<file path="src/rtl/rr_arb8.sv">
`default_nettype none
// ============================================================================
// Module  : rr_arb8
// Brief   : 8-way round-robin arbiter, registered one-hot + binary grant,
//           release on request drop, hold-time preemption.
// Revision: 1.0 - initial release
// ============================================================================
module rr_arb8 #(
  parameter int MAX_HOLD = 15,
  parameter int CNT_W    = 4
) (
  input  logic       clk,
  input  logic       rst_n,
  input  logic       en,
  input  logic [7:0] req,
  output logic [7:0] grant,
  output logic [2:0] grant_idx,
  output logic       grant_valid,
  output logic       preempt
);

  typedef enum logic [0:0] {
    IDLE  = 1'b0,
    GRANT = 1'b1
  } state_t;

  localparam logic [CNT_W-1:0] c_hold_last = (MAX_HOLD == 0) ? '0 : CNT_W'(MAX_HOLD - 1);
  localparam logic             c_preempt_en = (MAX_HOLD != 0);

  state_t           r_state, w_state_nxt;
  logic [2:0]       r_ptr, w_ptr_nxt;
  logic [2:0]       r_idx, w_idx_nxt;
  logic [7:0]       r_grant, w_grant_nxt;
  logic [CNT_W-1:0] r_hold, w_hold_nxt;
  logic             r_preempt, w_preempt_nxt;

  logic [15:0]      w_req2;
  logic [7:0]       w_rot;
  logic [2:0]       w_off;
  logic [2:0]       w_sel;
  logic             w_others;
  logic             w_hold_hit;

  // Rotate requests so bit 0 is the requester at ptr; lowest set bit wins.
  assign w_req2 = {req, req};
  assign w_rot  = 8'(w_req2 >> r_ptr);

  always_comb begin
    w_off = '0;
    for (int i = 7; i >= 0; i--) begin
      if (w_rot[i]) w_off = 3'(i);
    end
  end

  assign w_sel      = r_ptr + w_off;
  assign w_others   = |(req & ~r_grant);
  assign w_hold_hit = c_preempt_en && (r_hold == c_hold_last);

  always_comb begin
    w_state_nxt   = r_state;
    w_ptr_nxt     = r_ptr;
    w_idx_nxt     = r_idx;
    w_grant_nxt   = r_grant;
    w_hold_nxt    = r_hold;
    w_preempt_nxt = 1'b0;
    case (r_state)
      IDLE: begin
        if (en && (|req)) begin
          w_state_nxt = GRANT;
          w_grant_nxt = 8'b1 << w_sel;
          w_idx_nxt   = w_sel;
          w_hold_nxt  = '0;
        end
      end
      GRANT: begin
        if (!en) begin
          w_state_nxt = IDLE;
          w_grant_nxt = '0;
        end else if (!req[r_idx]) begin
          w_state_nxt = IDLE;
          w_grant_nxt = '0;
          w_ptr_nxt   = r_idx + 3'd1;
        end else if (w_hold_hit && w_others) begin
          w_state_nxt   = IDLE;
          w_grant_nxt   = '0;
          w_ptr_nxt     = r_idx + 3'd1;
          w_preempt_nxt = 1'b1;
        end else if (r_hold != c_hold_last) begin
          w_hold_nxt = r_hold + CNT_W'(1);
        end
      end
      default: begin
        w_state_nxt = IDLE;
        w_grant_nxt = '0;
      end
    endcase
  end

  always_ff @(posedge clk or negedge rst_n) begin
    if (!rst_n) begin
      r_state   <= IDLE;
      r_ptr     <= '0;
      r_idx     <= '0;
      r_grant   <= '0;
      r_hold    <= '0;
      r_preempt <= 1'b0;
    end else begin
      r_state   <= w_state_nxt;
      r_ptr     <= w_ptr_nxt;
      r_idx     <= w_idx_nxt;
      r_grant   <= w_grant_nxt;
      r_hold    <= w_hold_nxt;
      r_preempt <= w_preempt_nxt;
    end
  end

  assign grant       = r_grant;
  assign grant_idx   = r_idx;
  assign grant_valid = |r_grant;
  assign preempt     = r_preempt;

endmodule
`default_nettype wire

</file>
<file path="config.mk">
export PLATFORM = ihp-sg13g2
export DESIGN_NAME = rr_arb8
export DESIGN_NICKNAME = d
export VERILOG_FILES = /design/src/rtl/rr_arb8.sv
export SDC_FILE = /design/constraint.sdc
export NUM_CORES = 1
export LEC_CHECK = 0
export ABC_AREA = 1
export BUFFER_PORTS_ARGS = -buffer_cell sg13g2_buf_1
export CAP_MARGIN = 20
export CORE_MARGIN = 24
export CORE_UTILIZATION = 41
export DETAILED_ROUTE_END_ITERATION = 8
export SETUP_SLACK_MARGIN = 0.2
export SYNTH_ARGS = -nofsm -noshare
export SYNTH_HDL_FRONTEND = slang
export SYNTH_SLANG_ARGS = --single-unit
</file>
<file path="constraint.sdc">
create_clock -name clk -period 2.3 [get_ports clk]
set_clock_uncertainty 0.2 [all_clocks]
set_input_delay 0.115 -clock clk [delete_from_list [all_inputs] [get_ports clk]]
set_output_delay 0.115 -clock clk [all_outputs]
set_load 0.03 [all_outputs]
</file>
Word level (Yosys, flattened, before mapping)
Index checks and enable logic that the tools add are counted.

Input bits: 11. Word-level logic and storage cells: 65. Output and inout bits: 13. Register bits after elaboration: 20.

Add/sub/neg operators: 3. Order comparisons: 1. Muxes and demuxes: 32. Bitwise logic cells: 3. Shift operators: 2. Reduce and logical (&&, ||, !) cells: 9. Equal/unequal tests: 9.

Operator list (count): $mux W8 (4); $mux W3 (10); $reduce_or A8 Y1 (3); $mux W4 (5); $pmux W8 S2 (1); $shr A16 B3 Y8 (1); $mux W1 (9); $and A8 B8 Y8 (1); $not A8 Y8 (1); $pmux W4 S2 (1); $shl A1 B3 Y8 const A (1); $ne A2 B1 Y1 const B (3); $ne A2 B2 Y1 const B (3); $reduce_and A5 Y1 (1); $add A4 B1 Y4 const B (1); $eq A4 B4 Y1 const B (1); $lt A3 B4 Y1 const B (1); $ne A4 B3 Y1 const B (1); $ne A4 B4 Y1 const B (1); $reduce_and A2 Y1 (2); $add A3 B1 Y3 const B (1); $add A3 B3 Y3 (1); $bmux W1 S3 (1); $reduce_and A3 Y1 (1); 3 further kinds (4).

Longest topological paths before layout
Gate-level depths: netlist (run 1).

Depth after elaboration: 13. Mapped depth: 18. Gate-level depth less buffers: 18.

Worst setup path after synthesis (run 1)
No wires, ideal clock.

Kind: register to register. Start point: register r_ptr[0]. End point: register r_grant[5], in the netlist grant[5]. Setup slack: 653 ps. Buffers on the path: 1. Arrival: 1329 ps. Setup time: 117 ps. Period minus slack after synthesis: 1647 ps. Required time: 1983 ps. Cell stages (with the launch flop): 15. Path through: dfrbpq_1 > buf_16 > nand2_1 > nand3_1 > a21o_1 > nand2_1 > nand2_1 > nand2b_2 > xnor2_1 > nand3_1 > nand2_2 > nand2_2 > nand2_2 > nand2_1 > nand2_1.

Word-level cells in the longest chain between the ends: 13.

Ends and longest elaborated chain: start: declaration (line 31) `logic [2:0] r_ptr, w_ptr_nxt;`; start signal: assignment (line 109) `r_ptr <= w_ptr_nxt;`; $shr A16 B3 Y8 (line 46) `assign w_rot = 8'(w_req2 >> r_ptr);`; $mux W3 (8 in series) (line 51) `if (w_rot[i]) w_off = 3'(i);`; $add A3 B3 Y3 (*) (line 55) `assign w_sel = r_ptr + w_off;`; $shl A1 B3 Y8 (*) (line 70) `w_grant_nxt = 8'b1 << w_sel;`; $mux W8 (*) (line 68) `if (en && (|req)) begin`; $pmux W8 S2 (*) (line 66) `case (r_state)`; end signal: assignment (line 111) `r_grant <= w_grant_nxt;`; end: declaration (line 33) `logic [7:0] r_grant, w_grant_nxt;`.

Every way passes the cells marked *; elsewhere a longest branch is shown, timed or not. The select of a mux whose other input is x is not followed. A chain may end at the register's enable or synchronous reset.

Worst setup path in the final report (run 1)
Start point: register r_ptr[0]. End point: register r_grant[2], in the netlist grant[2].

The elaborated chain is that of the path after synthesis.

==> out/metrics.yaml, run 1 <==
syn_avg_cell_area_um2: 11.9
crit_cells: 18
yosysMostFrequentCell: "nand2_1"
slowest_delay_ns: 0.22
htreeDepth: 2
r2r_end: "grant[2]"
overflow: 0
p_per_area_nw_per_um2: 624
syn_nets: 255
reg2reg_from: "r_ptr[0]"
clk_latency_ns: 0.19
ios: 24
num-fill-cells: 446
synthFlopType: "dfrbpq_1"
report.final.hold_viol_count: 0
p_leak_nw: 225
path_clk_slew_ns: 0.04
initial_utilization: 0.435
grt_pass1_vias: 1610
finalSetupViolCount: 0
drtIter0Drc: 55
critPathKind: "reg -> reg"
drv_fanout: 0
ir_drop_v: 0.00788
slew_viol_final: 0
die-area_um2: 17400
arrival_ns: 1.77
fp-row-count: 21
crit_chain: "buf_2 > nand2_1 > nand3_1 > nand2_1 > nand2_1 > nand2_1 > nand2_1 > nand2_1 > nand2_1 > nand2_1 > nand2_1 > nand2_1 > nand2_1 > xnor2_1 > nand2_1 > nor2_1 > nand2_1 > nand2_1"
min_period_ns: 1.90
ant_nets: 0
r2r_slack_ns: 0.40
fmax_mhz: 526
cp-end-kind: "flop"
routed_wl_mm: 5.70
numClockSinks: 20
cp_num_buf_inv: 1
first_pass_iters: 4
worstHoldPathType: "in -> async"
worstPathRequired_ns: 2.17
via_per_inst: 5.53
core_um2: 6670
vias: 1549
cpLargestDelayFamily: "simple AND/OR/NAND/NOR gates"
critPathSlowestCell: "dfrbpq_2"
synthCells: 244
tightest_slew_ns: 0.420
yosysTopAreaCell: "dfrbpq_1"
ys.warnings.count: 1
clockBufferDepth: 2
dp_slack_ns: 0.282
final_cells: 280
path_max_fanout: 8
post-route-period-util: 0.827
wl_per_cell_um: 20.4
postCtsHoldBufs: 0
ys_ff_latch: 20
antenna_cells: 0
yosysUniqueCellTypes: 27
ys_top_cells_by_count: "78 x nand2_1, 33 x nand3_1, 23 x inv_1"
tns_ns: 0
crit_path_start_kind: "flop"
die_w_um: 132
layout.nets: 293
worst_path_most_repeated_cell: "nand2_1"
drive_gt1_frac: 0.104
n_tap_cell: 0
antenna_found_initial: 0
area_delta_synth_final_pct: 8.64
grt_max_degree: 9
netlist_area_um2: 2900
synth.top_cell.area_share: 0.338
synth-seq-area-share: 0.338
cap_violations: 0
cts_made_buffers: 5
dp_hpwl_mm: 4.71
place_inst: 270
critPathLaunch: "r_ptr[0]"
synth.area.top_cells: "dfrbpq_1 34%, nand2_1 20%, nand3_1 10%"
drc: 0
rsz0062_at_grt: "false"
grt.total_usage: 0.0450
fp.dieH_um: 132
r2r_cells: 18
cts_root_buffer: "buf_4"
grt_pass1_wl_mm: 9.07
fin_ws_ns: 0.398
cts_tree: "built"
cp-endpoint: "grant[2]"
relSlewSlack: 0.833
gp_congestion: 0.502
port-buffer-count: 23
outcome: "complete, no violations"
[worst register-to-register path: stages, from the launching register on]
cell and delay (ns):
dfrbpq_2 0.22, buf_2 0.15, nand2_1 0.10, nand3_1 0.06, nand2_1 0.09, nand2_1 0.05, nand2_1 0.07, nand2_1 0.04
nand2_1 0.05, nand2_1 0.04, nand2_1 0.05, nand2_1 0.05, nand2_1 0.05, nand2_1 0.06, xnor2_1 0.17, nand2_1 0.10
nor2_1 0.11, nand2_1 0.09, nand2_1 0.04
[worst min-delay path by stage]
stage                          from        end  slack [ns]
after floorplan               rst_n   grant[0]        0.01
after global placement    r_hold[3]  r_hold[3]         0.1
final                         rst_n  r_hold[0]       0.009
after detailed placement  r_hold[3]  r_hold[3]         0.1
after global routing          rst_n  r_hold[2]        0.02
after CTS                     rst_n  r_hold[0]       0.006
[timing repair]
item / in CTS / in global routing
hold endpoints to repair: 0 / 0
setup buffers: 0 / 5
endpoints found under the setup margin: 0 / 9
gates resized for setup: 0 / 4
[where the power goes]
group | switching [W] | total, W | internal, W
Combinational | 0.000663 | 0.00105 | 0.000389
Sequential | 0.0000979 | 0.000757 | 0.000659
Clock | 0.0000758 | 0.000156 | 0.0000799
Total | 0.000837 | 0.00197 | 0.00113
[routing by layer]
layer	routed length (um)	GRT usage
Metal3	2830	0.0837
Metal2	2770	0.0973
Metal4	105	0
Metal5	0	0
[final cells by class]
class,instances,area (um2),area share
sequential,20,982,0.312
timing repair buffer,36,267,0.0847
inverter,26,151,0.0478
multi-input combinational,193,1680,0.533
clock buffer,5,72.6,0.0231
[stage by stage]
step | util | hold WS, ns | power, W | cell area, um2
after floorplan | - | 0.0120 | 0.00158 | 2900
after global placement | 0.454 | 0.0985 | 0.00177 | 3020
final | 0.472 | 0.00897 | 0.00197 | 3150
after global routing | 0.472 | 0.0206 | 0.00214 | 3150
after detailed placement | 0.454 | 0.0972 | 0.00178 | 3020
after CTS | 0.464 | 0.00603 | 0.00194 | 3100
[kinds of logic (layout without fill, tap and decap cells)]
family | Yosys count | in the layout | synth area share
AND/OR/NAND/NOR | 161 | 161 | 0.459
buffers and inverters | 31 | 67 | 0.0858
AO/OA/AOI/OAI | 25 | 25 | 0.0820
flip-flops | 20 | 20 | 0.338
XOR/XNOR | 7 | 7 | 0.0351
[flip-flops by register name, summed over array words and instances (netlist names)]
name       cells
grant          8
r_hold         4
grant_idx      3
r_ptr          3
preempt        1
r_state        1
[cells in the final DEF, fill, tap and decap left out]
cell       n
a21o_1     2
a21oi_1   11
a22oi_1    2
and2_1     2
buf_1     33
buf_2      3
buf_4      5
dfrbpq_1  19
dfrbpq_2   1
inv_1     23
inv_2      2
inv_4      1
nand2_1   78
nand2_2   13
nand2b_1   6
nand2b_2   1
nand3_1   33
nand4_1    1
nor2_1    16
nor2_2     2
nor2b_1    2
nor3_1     2
nor3_2     1
nor4_1     3
o21ai_1   10
or2_1      1
xnor2_1    6
xor2_1     1
No activity file was read; power rests on OpenSTA's default activity.
==> run 2: changes to the inputs <==
==> constraint.sdc (replaced) <==
create_clock -name clk -period 1.7 [get_ports clk]
set_clock_uncertainty 0.2 [all_clocks]
set_input_delay 0.085 -clock clk [delete_from_list [all_inputs] [get_ports clk]]
set_output_delay 0.085 -clock clk [all_outputs]
set_load 0.03 [all_outputs]
==> run 2 against run 1 <==
  * The run now ends with negative setup slack unresolved
  * Largest cell class unchanged
  * Largest power group unchanged
  * Clock power up 51%
  * Worst setup slack worse by 0.54 ns
  * Register-to-register slack worse by 0.54 ns
  * Sequential power up 36%
  * Count of clock-buffer cells in the layout up 3
  * Maximum frequency up 3.4%
  * Total power up 59%
  * Utilization up 7.3 points
==> out/metrics.yaml, run 2 (synthesized netlist as in run 1, its figures left out) <==
outcome: "complete, but fails checks"
violations: "negative setup slack"
cts_made_buffers: 5
min_period_ns: 1.84
dr_wl_metal3_mm: 3.12
clk_latency_ns: 0.19
antenna_found_initial: 0
metal2_length_mm: 3.12
worstHoldPathType: "reg -> reg"
crit_chain: "inv_4 > buf_8 > nand2_2 > nand3_1 > nand2_2 > nand2_2 > and2_1 > nor2_2 > buf_1 > nand4_1 > xnor2_1 > nand3_1 > nand2_2 > nand2_2 > nand2_1"
largest_register_ffs: 8
cp_num_buf_inv: 3
path_max_fanout: 5
crit_path_start_kind: "flop"
drv_fanout: 0
n_tap_cell: 0
cts_tree: "built"
ios: 24
rsz0062_at_grt: "true"
report.final.hold_viol_count: 0
cap_violations: 0
via_per_inst: 5.33
cp-end-kind: "flop"
fp.dieH_um: 132
fin_ws_ns: -0.139
drive_gt1_frac: 0.226
vias: 1695
p_per_area_nw_per_um2: 860
fp-row-count: 21
die-area_um2: 17400
place_area_um2: 3290
grt_pass1_vias: 1781
dp_hpwl_mm: 5.05
clockBufferDepth: 2
dp_slack_ns: -0.148
first_pass_iters: 4
worst_path_most_repeated_cell: "nand2_2"
core_um2: 6670
final_util: 0.545
slew_viol_final: 0
fin_area_um2: 3640
numClockSinks: 20
initial_utilization: 0.435
cpLargestDelayFamily: "simple AND/OR/NAND/NOR gates"
port-buffer-count: 23
p_leak_nw: 203
ir_drop_v: 0.0110
worstPathRequired_ns: 1.57
cts_root_buffer: "buf_4"
gp_congestion: 0.508
layout.nets: 328
critPathSlowestCell: "dfrbpq_2"
relSlewSlack: 0.835
fmax_mhz: 544
area_delta_synth_final_pct: 25.5
routed_wl_mm: 6.29
grt_max_degree: 9
post-route-period-util: 1.08
critPathKind: "reg -> reg"
path_clk_slew_ns: 0.04
overflow: 0
arrival_ns: 1.71
htreeDepth: 2
finalSetupViolCount: 11
layout_common_cells: "65 x buf_1, 48 x nand2_1, 43 x nand2_2"
grt.total_usage: 0.0490
antenna_cells: 0
wl_per_cell_um: 19.8
grt_pass1_wl_mm: 10.1
drc: 0
final_common_cell: "buf_1"
die_w_um: 132
tightest_slew_ns: 0.413
wl_metal4_um: 52
slowest_delay_ns: 0.22
drtIter0Drc: 85
ant_nets: 0
-- run 2: changes by cell type in the layout (fill, tap and decap cells not counted), moves of 3 or more --
cell	delta
buf_1	+32
nand2_1	-30
nand2_2	+30
nor2_1	-4
nor2_2	+4
buf_8	+3
-- run 2: final timing paths --
check / to / from / depth (start not counted) / slack (ns)
hold / removal: r_hold[3] / r_hold[3] / 2 / 0.10
max in group asynchronous: r_ptr[0] / rst_n / 3 / 0.65
hold reg to reg: r_hold[3] / r_hold[3] / 2 / 0.10
setup reg to reg: grant[5] / r_ptr[0] / 15 / -0.14
setup / recovery: grant[5] / r_ptr[0] / 15 / -0.14
min in group asynchronous: grant[4] / rst_n / 2 / 0.34
-- run 2: area by class of cell --
| class | instances | area (um2) |
|---|---|---|
| Inverter | 26 | 156 |
| Fill cell | 417 | 3030 |
| Sequential cell | 20 | 985 |
| Timing Repair Buffer | 71 | 590 |
| Clock buffer | 8 | 94.3 |
| Multi-Input combinational cell | 193 | 1810 |
-- run 2: repair_timing --
item	in CTS	in global routing
pin swaps	23	14
setup buffers	6	5
hold buffers	2	0
gates resized for setup	18	18
setup endpoints to repair	13	17
hold endpoints to repair	6	0
-- run 2: per-layer routing --
| metal | global-route usage | share of wire |
|---|---|---|
| Metal5 | 0 | 0 |
| Metal4 | 0 | 0.0083 |
| Metal3 | 0.0891 | 0.50 |
| Metal2 | 0.109 | 0.50 |
-- run 2: worst register-to-register path: cells and delay by family, from the launching register on --
family        cells  stage delay, ns
buf+inv           3            0.21
xor+xnor          1            0.16
flops             1            0.22
simple gates     11            0.93
-- run 2: where the power goes --
| part | total [W] | internal [W] | switching, W |
|---|---|---|---|
| registers | 0.00103 | 0.000895 | 0.000137 |
| clock network | 0.000235 | 0.000128 | 0.000107 |
| logic | 0.00186 | 0.000752 | 0.00111 |
-- run 2: per-stage QoR --
step / hold slack, ns / power (W) / std cells / setup TNS, ns
global placement: 0.0972 / 0.00261 / 297 / -0.569
finish: 0.104 / 0.00313 / 318 / -1.33
CTS: 0.110 / 0.00300 / 313 / -0.524
global route: 0.139 / 0.00338 / 318 / -3.03
floorplan: -0.0180 / 0.00216 / 244 / 0
detailed placement: 0.0969 / 0.00262 / 297 / -0.879
==> run 3: changes to the inputs <==
--- a/config.mk
+++ b/config.mk
@@ -5,7 +5,7 @@
 export SDC_FILE = /design/constraint.sdc
 export NUM_CORES = 1
 export LEC_CHECK = 0
-export ABC_AREA = 1
+export ABC_AREA = 0
 export BUFFER_PORTS_ARGS = -buffer_cell sg13g2_buf_1
 export CAP_MARGIN = 20
 export CORE_MARGIN = 24
==> run 3 against run 2 <==
  * The run still ends with negative setup slack unresolved
  * Area after synthesis grew 24%
  * Cell count grew 17%
  * Clock power shrank 2%
  * Non-clock buffer count grew 52
  * Critical path depth shrank 4
  * Die area grew 15%
  * Design area grew 23%
  * Critical path type unchanged
  * Highest routed layer unchanged
==> out/metrics.yaml, run 3 <==
outcome: "complete, but fails checks"
violations: "negative setup slack"
drive_gt1_frac: 0.156
dp_hpwl_mm: 6.67
drtIter0Drc: 193
p_per_area_nw_per_um2: 812
relSlewSlack: 0.837
cts_tree: "built"
gp_congestion: 0.522
ys_ff_latch: 20
largest_register_ffs: 8
drv_fanout: 0
layout_common_cells: "96 x buf_1, 28 x o21ai_1, 23 x nand2b_1, 23 x buf_2, 22 x nand2_1"
fmax_mhz: 546
critPathKind: "reg -> reg"
arrival_ns: 1.71
grt_use_metal3: 0.0894
die-area_um2: 20100
cts_root_buffer: "buf_4"
drc: 0
ys_top_cells_by_count: "28 x o21ai_1, 24 x nand2_1, 23 x nand2b_1"
place_area_um2: 4030
yosysMostFrequentCell: "o21ai_1"
n_tap_cell: 0
synthCells: 260
synth-seq-area-share: 0.272
p_leak_nw: 265
r2r_slack_ns: -0.13
first_pass_iters: 4
worstHoldPathType: "in -> async"
fp-row-count: 24
cts_made_buffers: 5
r2r_end: "grant[5]"
yosysUniqueCellTypes: 34
syn_nets: 271
seqPwrFrac: 0.289
netlist_area_um2: 3600
htreeDepth: 2
fin_ws_ns: -0.133
antenna_found_initial: 0
p_sw_w: 0.00146
pwr-share-comb: 0.647
ir_drop_v: 0.0162
ys.warnings.count: 1
clockBufferDepth: 2
yosysTopAreaCell: "dfrbpq_1"
numClockSinks: 20
grt.metal2_usage: 0.155
post-route-period-util: 1.08
ios: 24
routed_wl_mm: 8.75
core_um2: 8490
vias: 2212
area_delta_synth_final_pct: 23.9
path_max_fanout: 7
rsz0062_at_grt: "true"
fp.dieH_um: 142
path_clk_slew_ns: 0.04
groute.layer.metal4.usage: 0.000703
synth.top_cell.area_share: 0.272
ant_nets: 0
min_period_ns: 1.83
grt_max_degree: 9
power.internal_w: 0.00216
place_inst: 332
overflow: 0
report.final.hold_viol_count: 0
fin_area_um2: 4460
syn_avg_cell_area_um2: 13.8
die_w_um: 142
antenna_cells: 0
clk_latency_ns: 0.19
tightest_slew_ns: 0.409
initial_utilization: 0.424
reg2reg_from: "r_ptr[1]"
grt.total_usage: 0.0594
grt_pass1_wl_mm: 13.5
synth.area.top_cells: "dfrbpq_1 27%, mux2_1 7.1%, o21ai_1 7.1%"
grt_pass1_vias: 2190
cp-end-kind: "flop"
crit_path_start_kind: "flop"
slew_viol_final: 0
worstPathRequired_ns: 1.58
final_cells: 371
layout.nets: 382
finalSetupViolCount: 11
final_common_cell: "buf_1"
wl_per_cell_um: 23.6
busiest_layer: "Metal2"
swShare: 0.404
port-buffer-count: 23
cap_violations: 0
via_per_inst: 5.96
r2r_cells: 11
synthFlopType: "dfrbpq_1"
power_frac_clock: 0.064
[run 3: cell count changes after synthesis, sizes merged, moves of 14 or more]
cell,previous run,this run
nand3,33,6
mux2,0,19
buf,5,19
nand2b,7,23
o21ai,10,28
inv,26,10
nand2,91,24
[run 3: logic make-up after synthesis]
group / Yosys count / synth area share
DFF: 20 / 0.272
xor gates and xnor gates: 4 / 0.0161
AOI/OAI and AO/OA: 62 / 0.174
and+or+nand+nor: 122 / 0.302
muxes: 23 / 0.141
buffers and inverters: 29 / 0.0948
[run 3: timing repair]
action	4_1_cts	5_1_grt
resized for setup	14	8
setup endpoints to repair	11	13
setup buffers	18	14
hold buffers	0	0
pin swaps	11	14
[run 3: through the flow]
| stage | util | hold slack, ns | setup slack (ns) | setup TNS [ns] | power, W |
|---|---|---|---|---|---|
| floorplan | - | -0.0180 | 0.0795 | 0 | 0.00258 |
| global placement | 0.475 | 0.108 | -0.170 | -0.925 | 0.00304 |
| detailed placement | 0.475 | 0.115 | -0.241 | -1.38 | 0.00308 |
| CTS | 0.510 | 0.0185 | -0.113 | -0.854 | 0.00350 |
| global route | 0.525 | 0.0481 | -0.273 | -2.54 | 0.00389 |
| finish | 0.525 | 0.0169 | -0.133 | -1.06 | 0.00362 |
[run 3: power by group through the flow]
| stage | clock (W) | sequential [W] | combinational [W] |
|---|---|---|---|
| global placement | 0 | 0.00106 | 0.00198 |
| floorplan | 0 | 0.00110 | 0.00148 |
| detailed placement | 0 | 0.00106 | 0.00202 |
| finish | 0.000231 | 0.00105 | 0.00234 |
| CTS | 0.000236 | 0.00106 | 0.00221 |
| global route | 0.000262 | 0.00107 | 0.00256 |
[run 3: critical path: stages, from the launching register on]
cell      delay [ns]
dfrbpq_2        0.21
buf_8           0.09
buf_1           0.07
nor2_1          0.10
a22oi_1         0.15
or2_1           0.13
o21ai_1         0.10
mux2_2          0.16
and3_1          0.15
mux2_1          0.13
nor2b_2         0.14
a21o_1          0.09
[run 3: cell type report]
cell class	count	area [um2]
repair buffers	123	1010
clock buffers	7	87.1
flip-flops and latches	20	985
inverters	10	56.2
multi-input cells	211	2320
fillers	545	4030
[run 3: how the worst max path moves through the flow]
| stage | startpoint | end | slack [ns] | cells after the start |
|---|---|---|---|---|
| final | r_ptr[1] | grant[5] | -0.13 | 11 |
| after global placement | r_ptr[1] | grant[5] | -0.17 | 12 |
| after detailed placement | r_ptr[1] | grant[5] | -0.24 | 12 |
| after floorplan | r_ptr[1] | grant_idx[1] | 0.08 | 11 |
| after global routing | r_ptr[1] | grant[2] | -0.27 | 13 |
| after CTS | r_ptr[1] | grant[1] | -0.11 | 12 |
[run 3: per-layer routing]
metal	vias to the layer above	routed length, um
Metal1	1157	-
Metal2	986	4530
Metal3	69	3760
Metal4	0	467
Metal5	-	0
